[src/rtl/bcd_pkg.sv]
// Shared types and constants for the BCD display scan controller:
// FSM encoding, special glyphs, digit count and the double-dabble adjust step.
package bcd_pkg;

   typedef enum logic [1:0] {
      ST_IDLE = 2'd0,
      ST_CONV = 2'd1,
      ST_DONE = 2'd2
   } bcd_state_e;

   localparam int        NUM_DIGITS = 4;
   localparam logic [0:6] SEG_BLANK = 7'b1111111;
   localparam logic [0:6] SEG_MINUS = 7'b1111110;

   // Add 3 to every BCD nibble that is 5 or more, ahead of the shift.
   function automatic logic [11:0] dabble_adjust(input logic [11:0] b);
      logic [11:0] r;
      for (int i = 0; i < 3; i++) begin
         r[4*i +: 4] = (b[4*i +: 4] >= 4'd5) ? (b[4*i +: 4] + 4'd3) : b[4*i +: 4];
      end
      return r;
   endfunction

endpackage

[src/rtl/bcd_scan_bcd7seg.sv]
// Combinational BCD digit to active-low seven-segment glyph, bit 0 = segment a.
// Non-decimal codes render blank.
module bcd7seg
   import bcd_pkg::*;
(
   input  logic [3:0] digit,
   output logic [0:6] seg
);

   always_comb begin
      seg = SEG_BLANK;
      case (digit)
         4'd0: seg = 7'b0000001;
         4'd1: seg = 7'b1001111;
         4'd2: seg = 7'b0010010;
         4'd3: seg = 7'b0000110;
         4'd4: seg = 7'b1001100;
         4'd5: seg = 7'b0100100;
         4'd6: seg = 7'b0100000;
         4'd7: seg = 7'b0001111;
         4'd8: seg = 7'b0000000;
         4'd9: seg = 7'b0000100;
         default: seg = SEG_BLANK;
      endcase
   end

endmodule

[src/rtl/bcd_scan_ctrl.sv]
// Captures a signed-magnitude result, converts it to BCD by shift-add-3 and
// scans it onto a 4-digit display. Define BCD_LZB_EN for leading-zero blanking.
module bcd_scan_ctrl
   import bcd_pkg::*;
#(
   parameter int WIDTH    = 9,
   parameter int SCAN_DIV = 50000
) (
   input  logic             CLK_50,
   input  logic             RST,
   input  logic [WIDTH-1:0] Value,
   input  logic             Neg,
   input  logic             Load,
   output logic             Busy,
   output logic [0:6]       SSeg,
   output logic [3:0]       an
);

   localparam int PW    = $clog2(SCAN_DIV);
   localparam int CW    = $clog2(WIDTH);
   localparam int IDX_W = $clog2(NUM_DIGITS);
   localparam logic [PW-1:0] PRESC_MAX = PW'(SCAN_DIV - 1);
   localparam logic [CW-1:0] CNT_MAX   = CW'(WIDTH - 1);

`ifdef BCD_LZB_EN
   localparam logic LZB = 1'b1;
`else
   localparam logic LZB = 1'b0;
`endif

   bcd_state_e       state_q, state_d;
   logic [CW-1:0]    cnt_q, cnt_d;
   logic [WIDTH-1:0] shift_q, shift_d;
   logic [11:0]      bcd_q, bcd_d;
   logic             neg_cap_q, neg_cap_d;
   logic [11:0]      disp_q, disp_d;
   logic             sign_q, sign_d;
   logic [PW-1:0]    presc_q, presc_d;
   logic [IDX_W-1:0] idx_q, idx_d;
   logic [3:0]       an_q, an_d;
   logic [0:6]       sseg_q, sseg_d;

   logic [11:0] bcd_adj;
   logic        unused_adj_msb;
   logic [3:0]  nib;
   logic [0:6]  glyph;
   logic        blank_hund, blank_tens;

   assign bcd_adj = dabble_adjust(bcd_q);
   // Hundreds never exceeds 2 before the final shift, so its top bit is always shifted out.
   assign unused_adj_msb = bcd_adj[11];

   always_comb begin
      state_d   = state_q;
      cnt_d     = cnt_q;
      shift_d   = shift_q;
      bcd_d     = bcd_q;
      neg_cap_d = neg_cap_q;
      disp_d    = disp_q;
      sign_d    = sign_q;
      case (state_q)
         ST_IDLE: begin
            if (Load) begin
               state_d   = ST_CONV;
               shift_d   = Value;
               neg_cap_d = Neg;
               bcd_d     = '0;
               cnt_d     = '0;
            end
         end
         ST_CONV: begin
            bcd_d   = {bcd_adj[10:0], shift_q[WIDTH-1]};
            shift_d = shift_q << 1;
            cnt_d   = cnt_q + 1'b1;
            if (cnt_q == CNT_MAX) state_d = ST_DONE;
         end
         ST_DONE: begin
            disp_d  = bcd_q;
            sign_d  = neg_cap_q;
            state_d = ST_IDLE;
         end
         default: state_d = ST_IDLE;
      endcase
   end

   bcd7seg u_bcd7seg (
      .digit (nib),
      .seg   (glyph)
   );

   always_comb begin
      presc_d    = (presc_q == PRESC_MAX) ? '0 : presc_q + 1'b1;
      idx_d      = (presc_q == PRESC_MAX) ? idx_q + 1'b1 : idx_q;
      an_d       = ~(4'b0001 << idx_q);
      blank_hund = LZB && (disp_q[11:8] == 4'd0);
      blank_tens = blank_hund && (disp_q[7:4] == 4'd0);
      nib        = disp_q[3:0];
      sseg_d     = glyph;
      case (idx_q)
         2'd1: begin
            nib = disp_q[7:4];
            if (blank_tens) sseg_d = SEG_BLANK;
         end
         2'd2: begin
            nib = disp_q[11:8];
            if (blank_hund) sseg_d = SEG_BLANK;
         end
         2'd3: sseg_d = sign_q ? SEG_MINUS : SEG_BLANK;
         default: nib = disp_q[3:0];
      endcase
   end

   always_ff @(posedge CLK_50) begin
      if (RST) begin
         state_q <= ST_IDLE;
         cnt_q   <= '0;
         disp_q  <= '0;
         sign_q  <= 1'b0;
         presc_q <= '0;
         idx_q   <= '0;
         an_q    <= 4'b1111;
         sseg_q  <= SEG_BLANK;
      end else begin
         state_q <= state_d;
         cnt_q   <= cnt_d;
         disp_q  <= disp_d;
         sign_q  <= sign_d;
         presc_q <= presc_d;
         idx_q   <= idx_d;
         an_q    <= an_d;
         sseg_q  <= sseg_d;
      end
   end

   // Conversion scratch is fully reloaded on every accepted Load.
   always_ff @(posedge CLK_50) begin
      shift_q   <= shift_d;
      bcd_q     <= bcd_d;
      neg_cap_q <= neg_cap_d;
   end

   assign Busy = (state_q != ST_IDLE);
   assign SSeg = sseg_q;
   assign an   = an_q;

endmodule

[config.mk]
export PLATFORM = asap7
export DESIGN_NAME = bcd_scan_ctrl
export DESIGN_NICKNAME = d
export VERILOG_FILES = /design/src/rtl/bcd_pkg.sv /design/src/rtl/bcd_scan_bcd7seg.sv /design/src/rtl/bcd_scan_ctrl.sv
export SDC_FILE = /design/constraint.sdc
export NUM_CORES = 1
export LEC_CHECK = 0
export ABC_CLOCK_PERIOD_IN_PS = 370
export CORE_UTILIZATION = 30
export CORNER = TC
export CTS_CLUSTER_DIAMETER = 50
export CTS_CLUSTER_SIZE = 8
export DETAILED_ROUTE_END_ITERATION = 10
export DONT_BUFFER_PORTS = 1
export GPL_ROUTABILITY_DRIVEN = 1
export PLACE_DENSITY = 0.49
export REMOVE_ABC_BUFFERS = 1
export SLEW_MARGIN = 0
export SYNTH_ARGS = -nofsm -noshare
export SYNTH_HDL_FRONTEND = slang
export SYNTH_HIERARCHICAL = 1
export SYNTH_MINIMUM_KEEP_SIZE = 0
export SYNTH_SLANG_ARGS = --single-unit
[constraint.sdc]
# times in ps, capacitances in fF
create_clock -name CLK_50 -period 370 [get_ports CLK_50]
set_clock_uncertainty 15 [all_clocks]
set_input_delay 37 -clock CLK_50 [delete_from_list [all_inputs] [get_ports CLK_50]]
set_output_delay 37 -clock CLK_50 [all_outputs]
set_load 10 [all_outputs]
==> results of run 1 <==
-- critical path, stage by stage (launching register included) --
cell and delay [ps]:
DFFHQNx1 60, BUFx6f 27, NAND2x1 10, OA211x2 35, AO21x1 38, OR2x2 33
AND2x4 21, OR4x1 32, OR2x2 23
-- stage by stage --
stage	power [mW]	hold slack, ps	utilization (%)
global route	0.459	5.95	33.0
global placement	0.294	19.4	31.1
finish	0.444	8.39	33.0
CTS	0.448	4.87	33.0
detailed placement	0.295	19.8	31.1
floorplan	0.290	16.7	-
-- power groups by stage --
stage | clock [mW] | combinational [mW] | sequential [mW]
floorplan | 0 | 0.0358 | 0.254
global placement | 0 | 0.0404 | 0.254
detailed placement | 0 | 0.0406 | 0.254
CTS | 0.158 | 0.0454 | 0.245
global route | 0.166 | 0.0474 | 0.246
finish | 0.154 | 0.0451 | 0.245
-- logic make-up after synthesis --
| group | count (synthesis) |
|---|---|
| and+or+nand+nor | 135 |
| buffers and inverters | 76 |
| xor gates and xnor gates | 6 |
| AOI/OAI and AO/OA | 104 |
| DFF | 70 |
-- layout make-up --
class                           count  area, um2  area share, %
Clock inverter                      2      0.146          0.272
Timing Repair Buffer               24       1.88           3.51
Tap cell                           94       2.74           5.11
Inverter                           52       2.27           4.24
Clock buffer                       14       1.55           2.88
Sequential cell                    70       20.4           38.1
Multi-Input combinational cell    245       24.6           45.9
-- final timing paths --
kind                                            start              endpoint  slack [ps]  cells past startpoint
worst min register to register   shift_q[7]$_DFFE_PP_  shift_q[7]$_DFFE_PP_          38                      1
worst max-delay path            idx_q[0]$_SDFFE_PP0P_    SSeg[3]$_SDFF_PP1_          70                      8
worst max register to register  idx_q[0]$_SDFFE_PP0P_    SSeg[3]$_SDFF_PP1_          70                      8
worst min-delay path                             Load   neg_cap_q$_DFFE_PP_           8                      3
-- registers in the layout, summed over array words and instances (netlist names) --
register / count
state_q: 2
SSeg: 7
neg_cap_q: 1
cnt_q: 4
sign_q: 1
an: 4
bcd_q: 12
disp_q: 12
presc_q: 16
shift_q: 9
idx_q: 2
-- placed cells by master (no fill, tap or decap), types with 3 or more instances in the layout --
cell type,instances
XNOR2x2,3
AO21x1,37
OA211x2,25
BUFx4f,3
OR3x1,20
DFFHQNx1,70
AO32x1,6
INVx1,52
AND3x1,22
BUFx2,20
OAI22x1,6
AOI22x1,4
OR4x1,7
NOR2x1,17
OR2x2,11
XOR2x2,3
OAI21x1,9
AND2x2,10
BUFx4,9
BUFx3,4
OA21x2,12
NAND3x1,3
NAND2x1,38
-- layer usage --
layer | share of wire, % | GRT usage (%) | wire length [um] | vias to the layer above
M1 | - | - | - | 1350
M2 | 47 | 11.0 | 384 | 1718
M3 | 45 | 8.46 | 366 | 76
M4 | 6.4 | 2.52 | 52 | 16
M5 | 1.7 | 1.47 | 14 | 0
M6 | 0 | 0 | 0 | 0
M7 | 0 | 0 | 0 | -
==> flow_metrics.env, run 1 <==
export IMPL_synth_comb_area_leader="simple AND/OR/NAND/NOR gates"
export IMPL_vias=3160
export IMPL_pwr_share_clk_pct=34.7
export IMPL_place_area_um2=50.6
export IMPL_ys_top_cells_by_count="DFFHQNx1, INVx1, NAND2x1"
export IMPL_switching_share_pct=25.9
export IMPL_worst_pin_slew_ps=147
export IMPL_fin_crit_ps=300
export IMPL_clk_latency_ps=64
export IMPL_die_y_um=14.8
export IMPL_finalHoldViolCount=0
export IMPL_synth_seq_area_share_pct=41.3
export IMPL_slew_violations=0
export IMPL_synthDominantCellAreaShare_pct=41.3
export IMPL_ir_worst_vdd_uv=1830
export IMPL_crit_type="reg2reg"
export IMPL_die_area_um2=220
export IMPL_synth_compound_area_share_pct=22.8
export IMPL_port_buffer_count=0
export IMPL_antenna_left=0
export IMPL_cts_sinks=70
export IMPL_leakagePower_nw=48.3
export IMPL_fin_ws_ps=69.8
export IMPL_grt_max_degree=24
export IMPL_holdBufCountCts=19
export IMPL_fin_setup_tns_ps=0
export IMPL_fp_dieW_um=14.8
export IMPL_grt_pass1_wl_mm=1.36
export IMPL_ys_seq_elements=70
export IMPL_synth_largest_area_cell="DFFHQNx1"
export IMPL_relSlewSlack_pct=54.2
export IMPL_rows=47
export IMPL_period_share_pct=81.1
export IMPL_ys_top_cells_by_area="DFFHQNx1, NAND2x1, AO21x1, OA211x2, INVx1"
export IMPL_viasPerCell=6.31
export IMPL_cts_reportedPaths_clkPinSlew_ps=23
export IMPL_worstPathMaxFanout=12
export IMPL_ys_types=32
export IMPL_cts_htree_levels=3
export IMPL_grt_pass1_vias=2962
export IMPL_ys_flop_type="DFFHQNx1"
export IMPL_cp_start_kind="flop"
export IMPL_tritoncts="built"
export IMPL_status="finished, final reports clean"
export IMPL_combinationalPowerShare_pct=10.1
export IMPL_dp_hpwl_um=561
export IMPL_synth_xor_xnor_area_share_pct=1.95
export IMPL_syn_area_um2=49.4
export IMPL_post_route_drc_count=0
export IMPL_drt_first_iter_violations=52
export IMPL_routed_wl_um=817
export IMPL_start_util_pct=30.4
export IMPL_synthSimpleGateAreaFrac_pct=25.1
export IMPL_fillCellCount=762
export IMPL_dp_slack_ps=76.2
export IMPL_endpoint_kind="flop"
export IMPL_diodes=0
export IMPL_cts_setup_buffers=0
export IMPL_dr_pass1_iters=3
export IMPL_powerDensity_nw_per_um2=8280
export IMPL_synth_most_common_cell="DFFHQNx1"
export IMPL_p_sw_uw=115
export IMPL_track_usage_pct=4.77
export IMPL_num_io_pins=25
export IMPL_wl_per_cell_um=1.63
export IMPL_finalNonFillerCells=501
export IMPL_drive_gt1_share_pct=26.3
export IMPL_min_path_type="in2reg"
export IMPL_yosys_warnings=33
export IMPL_root_buffer="BUFx4"
export IMPL_fmax_ghz=3.33
export IMPL_nNetsFinal=415
export IMPL_final_cell_area_um2=53.6
export IMPL_grt_setup_unrepaired="false"
export IMPL_crit_arrival_ps=344
export IMPL_synthAdderAreaFrac_pct=0
export IMPL_overflow=0
export IMPL_gp_congestion=0.530
export IMPL_seqPwrFrac_pct=55.1
export IMPL_cts_buffers=9
export IMPL_syn_area_per_cell_um2=0.126
export IMPL_finalSetupViolCount=0
export IMPL_dp_cells=466
export IMPL_syn2layout_area_growth_pct=8.59
export IMPL_cp_required_ps=414
export IMPL_ys_async_sr_fraction_pct=0
export IMPL_p_int_uw=329
export IMPL_max_cap_violations=0
export IMPL_clock_path_buffers=2
export IMPL_cts_repair_resized=0
export IMPL_coreArea_um2=162
export IMPL_synthCells=391
Power figures use the tool's default switching activity.
==> run 2: changes to the inputs <==
--- a/config.mk
+++ b/config.mk
@@ -5,7 +5,8 @@
 export SDC_FILE = /design/constraint.sdc
 export NUM_CORES = 1
 export LEC_CHECK = 0
-export ABC_CLOCK_PERIOD_IN_PS = 370
+export ABC_AREA = 1
+export ABC_CLOCK_PERIOD_IN_PS = 287
 export CORE_UTILIZATION = 30
 export CORNER = TC
 export CTS_CLUSTER_DIAMETER = 50
==> constraint.sdc (replaced) <==
# times in ps, capacitances in fF
create_clock -name CLK_50 -period 287 [get_ports CLK_50]
set_clock_uncertainty 15 [all_clocks]
set_input_delay 28.7 -clock CLK_50 [delete_from_list [all_inputs] [get_ports CLK_50]]
set_output_delay 28.7 -clock CLK_50 [all_outputs]
set_load 10 [all_outputs]
==> flow_metrics.env, run 2 <==
export IMPL_status="finished, final reports clean"
export IMPL_tritoncts="built"
export IMPL_antenna_left=0
export IMPL_ys_top_cells_by_count="DFFHQNx1, INVx1, NOR2x1"
export IMPL_clock_path_buffers=2
export IMPL_crit_type="reg2reg"
export IMPL_post_route_drc_count=0
export IMPL_top_register="presc_q"
export IMPL_dr_pass1_iters=4
export IMPL_synthCells=414
export IMPL_dp_cells=524
export IMPL_rows=48
export IMPL_finalHoldViolCount=0
export IMPL_fmax_ghz=3.51
export IMPL_die_area_um2=230
export IMPL_synth_seq_area_share_pct=39.3
export IMPL_timing_hold_ws_ps=3.27
export IMPL_fin_setup_tns_ps=0
export IMPL_track_usage_pct=4.65
export IMPL_totalPowerFinal_uw=601
export IMPL_fp_dieW_um=15.2
export IMPL_syn_area_um2=51.9
export IMPL_synth_largest_area_cell="DFFHQNx1"
export IMPL_worst_pin_slew_ps=120
export IMPL_start_util_pct=30.5
export IMPL_ys_top_cells_by_area="DFFHQNx1, NOR2x1, NAND2x1, INVx1, AO21x1"
export IMPL_finalSetupViolCount=0
export IMPL_cts_reportedPaths_clkPinSlew_ps=28
export IMPL_gp_congestion=0.535
export IMPL_ys_flop_type="DFFHQNx1"
export IMPL_period_share_pct=99.2
export IMPL_dp_hpwl_um=602
export IMPL_finalNonFillerCells=583
export IMPL_grt_max_degree=27
export IMPL_slew_violations=0
export IMPL_min_path_type="in2reg"
export IMPL_leakagePower_nw=56.6
export IMPL_num_io_pins=25
export IMPL_largestRegisters="presc_q x16, bcd_q x12, disp_q x12"
export IMPL_fin_crit_ps=285
export IMPL_grt_setup_unrepaired="true"
export IMPL_syn_area_per_cell_um2=0.125
export IMPL_yosys_warnings=33
export IMPL_ys_async_sr_fraction_pct=0
export IMPL_crit_arrival_ps=321
export IMPL_drt_first_iter_violations=64
export IMPL_viasPerCell=5.62
export IMPL_clk_latency_ps=65
export IMPL_syn2layout_area_growth_pct=18.0
export IMPL_grt_pass1_vias=3124
export IMPL_worstPathMaxFanout=7
export IMPL_cp_required_ps=324
export IMPL_routed_wl_um=815
export IMPL_diodes=0
export IMPL_wl_per_cell_um=1.40
export IMPL_nNetsFinal=495
export IMPL_vias=3275
export IMPL_max_cap_violations=0
export IMPL_ir_worst_vdd_uv=2310
export IMPL_grt_pass1_wl_mm=1.37
export IMPL_overflow=0
export IMPL_port_buffer_count=0
export IMPL_cts_buffers=9
export IMPL_cp_start_kind="flop"
export IMPL_cts_htree_levels=3
export IMPL_die_y_um=15.2
export IMPL_cts_sinks=70
export IMPL_ys_types=37
export IMPL_root_buffer="BUFx4"
export IMPL_powerDensity_nw_per_um2=9810
export IMPL_layout_common_cells="DFFHQNx1, INVx1, NOR2x1, NAND2x1, BUFx2"
export IMPL_ys_seq_elements=70
export IMPL_relSlewSlack_pct=62.6
export IMPL_largest_reg_flops=16
export IMPL_synthDominantCellAreaShare_pct=39.3
export IMPL_endpoint_kind="flop"
export IMPL_drive_gt1_share_pct=31.6
export IMPL_coreArea_um2=170
[run 2: critical path, stage by stage, from the launching register on]
cell	delay [ps]
DFFHQNx1	67
INVx1	21
NOR2x1	19
NOR2x1	22
AO221x2	48
OA21x2	36
INVx3	12
OAI21x1	9
OA22x2	23
[run 2: worst paths after layout]
kind,startpoint,endpoint,slack (ps),cells past startpoint
setup reg to reg,idx_q[1]$_SDFFE_PP0P_,SSeg[6]$_SDFF_PP1_,2,8
hold / removal,Load,cnt_q[0]$_SDFFE_PP0P_,3,4
hold reg to reg,shift_q[2]$_DFFE_PP_,shift_q[2]$_DFFE_PP_,39,1
setup / recovery,idx_q[1]$_SDFFE_PP0P_,SSeg[6]$_SDFF_PP1_,2,8
[run 2: cells by family (layout without fill, tap and decap cells)]
| group | after synthesis | count (layout) | synth area share [%] |
|---|---|---|---|
| compound gates | 89 | 89 | 19.4 |
| xor+xnor | 16 | 16 | 5.00 |
| buf+inv | 88 | 161 | 9.32 |
| flops | 70 | 70 | 39.3 |
| simple gates | 151 | 151 | 26.9 |
[run 2: per-layer routing]
| layer | vias up | global-route usage, % | routed length [um] | share of wire, % |
|---|---|---|---|---|
| M1 | 1446 | - | - | - |
| M7 | - | 0 | 0 | 0 |
| M3 | 64 | 8.66 | 369 | 45 |
| M2 | 1748 | 10.7 | 383 | 47 |
| M5 | 0 | 1.72 | 22 | 2.7 |
| M6 | 0 | 0 | 0 | 0 |
| M4 | 17 | 1.78 | 39 | 4.8 |
[run 2: where the power goes]
part / switching, mW / internal [mW] / leakage [nW]
Sequential: 0.00883 / 0.302 / 15.5
Combinational: 0.0353 / 0.0303 / 38.6
Clock: 0.121 / 0.104 / 2.52
Total: 0.165 / 0.436 / 56.6
[run 2: cell type report]
cell class	count	area, um2
fill	825	109
multi-input combinational	256	26.7
sequential	70	20.4
timing repair buffer	71	5.67
inverter	74	3.32
tap	96	2.80
clock buffer	10	1.36
clock inverter	6	1.02
[run 2: timing repair]
action,in CTS,in global routing
setup endpoints to repair,7,7
pin swaps,0,3
resized for setup,1,1
endpoints found under the hold margin,20,1
hold buffers,40,1
setup buffers,0,2
[run 2: through the flow]
step | setup WS (ps) | utilization (%) | instance area, um2
floorplan | -36.9 | - | 50.4
global placement | -4.43 | 32.8 | 55.7
detailed placement | -7.94 | 32.8 | 55.7
CTS | 2.15 | 35.9 | 61.0
global route | -6.59 | 36.0 | 61.3
finish | 2.29 | 36.0 | 61.3
==> run 3: changes to the inputs <==
--- a/config.mk
+++ b/config.mk
@@ -7,14 +7,14 @@
 export LEC_CHECK = 0
 export ABC_AREA = 1
 export ABC_CLOCK_PERIOD_IN_PS = 287
-export CORE_UTILIZATION = 30
+export CORE_UTILIZATION = 25
 export CORNER = TC
 export CTS_CLUSTER_DIAMETER = 50
-export CTS_CLUSTER_SIZE = 8
+export CTS_CLUSTER_SIZE = 10
 export DETAILED_ROUTE_END_ITERATION = 10
 export DONT_BUFFER_PORTS = 1
 export GPL_ROUTABILITY_DRIVEN = 1
-export PLACE_DENSITY = 0.49
+export PLACE_DENSITY = 0.44
 export REMOVE_ABC_BUFFERS = 1
 export SLEW_MARGIN = 0
 export SYNTH_ARGS = -nofsm -noshare
@@ -22,3 +22,4 @@
 export SYNTH_HIERARCHICAL = 1
 export SYNTH_MINIMUM_KEEP_SIZE = 0
 export SYNTH_SLANG_ARGS = --single-unit
+export TNS_END_PERCENT = 20
==> flow_metrics.env, run 3 (synthesis results as in run 2) <==
export IMPL_rows=53
export IMPL_grt_setup_unrepaired="true"
export IMPL_hold_path_end="shift_q[8]$_DFFE_PP_"
export IMPL_die_area_um2=269
export IMPL_drt_m2_wl_um=391
export IMPL_reg2reg_slack_ps=6
export IMPL_start_util_pct=25.3
export IMPL_overflow=0
export IMPL_timing_hold_ws_ps=7.59
export IMPL_final_util_pct=29.7
export IMPL_drt_first_iter_violations=43
export IMPL_nNetsFinal=496
export IMPL_num_io_pins=25
export IMPL_wl_m4_um=42
export IMPL_viasPerCell=5.52
export IMPL_cp_required_ps=333
export IMPL_layout_common_cells="DFFHQNx1, INVx1, NOR2x1, NAND2x1, BUFx2"
export IMPL_cts_setup_buffers=0
export IMPL_clock_path_buffers=2
export IMPL_dr_pass1_iters=2
export IMPL_routed_wl_um=841
export IMPL_gp_congestion=0.496
export IMPL_die_y_um=16.4
export IMPL_tritoncts="built"
export IMPL_crit_type="reg2reg"
export IMPL_fp_dieW_um=16.4
export IMPL_totalPowerFinal_uw=574
export IMPL_cp_start_kind="flop"
export IMPL_grt_max_degree=27
export IMPL_top_register="presc_q"
export IMPL_powerDensity_nw_per_um2=9390
export IMPL_fin_ws_ps=6.02
export IMPL_slew_violations=0
export IMPL_coreArea_um2=206
export IMPL_drive_gt1_share_pct=31.8
export IMPL_holdCritStartpoint="Value[8]"
export IMPL_finalHoldViolCount=0
export IMPL_max_cap_violations=0
export IMPL_vias=3276
export IMPL_fin_crit_ps=281
export IMPL_finalSetupViolCount=0
export IMPL_reg2regPathDepth=7
export IMPL_grt_pass1_wl_mm=1.43
export IMPL_whs_path_depth=4
export IMPL_status="finished, final reports clean"
export IMPL_wl_m3_um=385
export IMPL_largest_reg_flops=16
export IMPL_reg2reg_from="idx_q[1]$_SDFFE_PP0P_"
export IMPL_post_route_drc_count=0
export IMPL_clk_latency_ps=65
export IMPL_endpoint_kind="flop"
export IMPL_period_share_pct=97.9
export IMPL_leakagePower_nw=55.7
export IMPL_worstPathMaxFanout=7
export IMPL_dp_slack_ps=-8.36
export IMPL_largestRegisters="presc_q x16, bcd_q x12, disp_q x12"
export IMPL_grt_pass1_vias=3212
export IMPL_port_buffer_count=0
export IMPL_worst_pin_slew_ps=122
export IMPL_ir_worst_vdd_uv=1990
export IMPL_root_buffer="BUFx4"
export IMPL_wl_per_cell_um=1.42
export IMPL_diodes=0
export IMPL_fmax_ghz=3.56
export IMPL_crit_arrival_ps=327
export IMPL_cts_sinks=70
export IMPL_min_path_type="in2reg"
export IMPL_cts_htree_levels=3
export IMPL_syn2layout_area_growth_pct=17.7
export IMPL_track_usage_pct=4.17
export IMPL_worstReg2RegEnd="SSeg[2]$_SDFF_PP1_"
export IMPL_cts_buffers=9
export IMPL_antenna_left=0
export IMPL_cts_reportedPaths_clkPinSlew_ps=28
export IMPL_dp_hpwl_um=619
export IMPL_relSlewSlack_pct=61.8
run 3: final cells by class:
class,instances,area [um2]
Sequential cell,70,20.4
Fill cell,973,144
Inverter,74,3.32
Clock inverter,7,0.904
Clock buffer,9,0.919
Multi-Input combinational cell,256,26.7
Timing Repair Buffer,72,5.77
Tap cell,106,3.09
run 3: layer usage:
metal  vias to the layer above  GRT usage, %  part of all wire [%]
M1                        1447             -                     -
M2                        1749          9.65                    46
M3                          61          7.79                    46
M4                          19          1.51                   5.0
M5                           0          1.52                   2.5
M6                           0             0                     0
M7                           -             0                     0
run 3: metrics by stage:
stage          area (um2)  cells  TNS (ps)
5_1_grt              61.1    594     -30.5
3_3_place_gp         56.1    534     -9.50
6_report             61.1    594         0
4_1_cts              61.0    592         0
3_5_place_dp         56.1    534     -26.0
2_1_floorplan        50.4    400      -225
run 3: critical path, stage by stage, from the launching register on:
cell	delay [ps]
DFFHQNx1	67
INVx1	19
NOR2x1	18
NOR2x1	21
AO221x2	54
OA21x2	35
AO21x2	26
OR2x2	22
run 3: how the worst max path moves through the flow:
stage                                from                  to  slack [ps]  depth (start not counted)
floorplan           idx_q[0]$_SDFFE_PP0P_  SSeg[6]$_SDFF_PP1_         -37                          8
global placement    idx_q[1]$_SDFFE_PP0P_  SSeg[6]$_SDFF_PP1_          -5                          8
detailed placement  idx_q[1]$_SDFFE_PP0P_  SSeg[6]$_SDFF_PP1_          -8                          8
CTS                 idx_q[1]$_SDFFE_PP0P_  SSeg[3]$_SDFF_PP1_           3                          8
global route        idx_q[1]$_SDFFE_PP0P_  SSeg[6]$_SDFF_PP1_          -7                          9
finish              idx_q[1]$_SDFFE_PP0P_  SSeg[2]$_SDFF_PP1_           6                          7
run 3: what timing repair did:
action | in CTS | in global routing
endpoints found under the setup margin | 7 | 7
gates resized for setup | 1 | 1
cloned | 0 | 0
hold buffers | 42 | 2
pin swaps | 0 | 2
hold endpoints to repair | 20 | 2
run 3: where the power goes:
group / switching, mW / internal [mW]
combinational: 0.0360 / 0.0326
sequential: 0.00878 / 0.302
clock: 0.123 / 0.0713
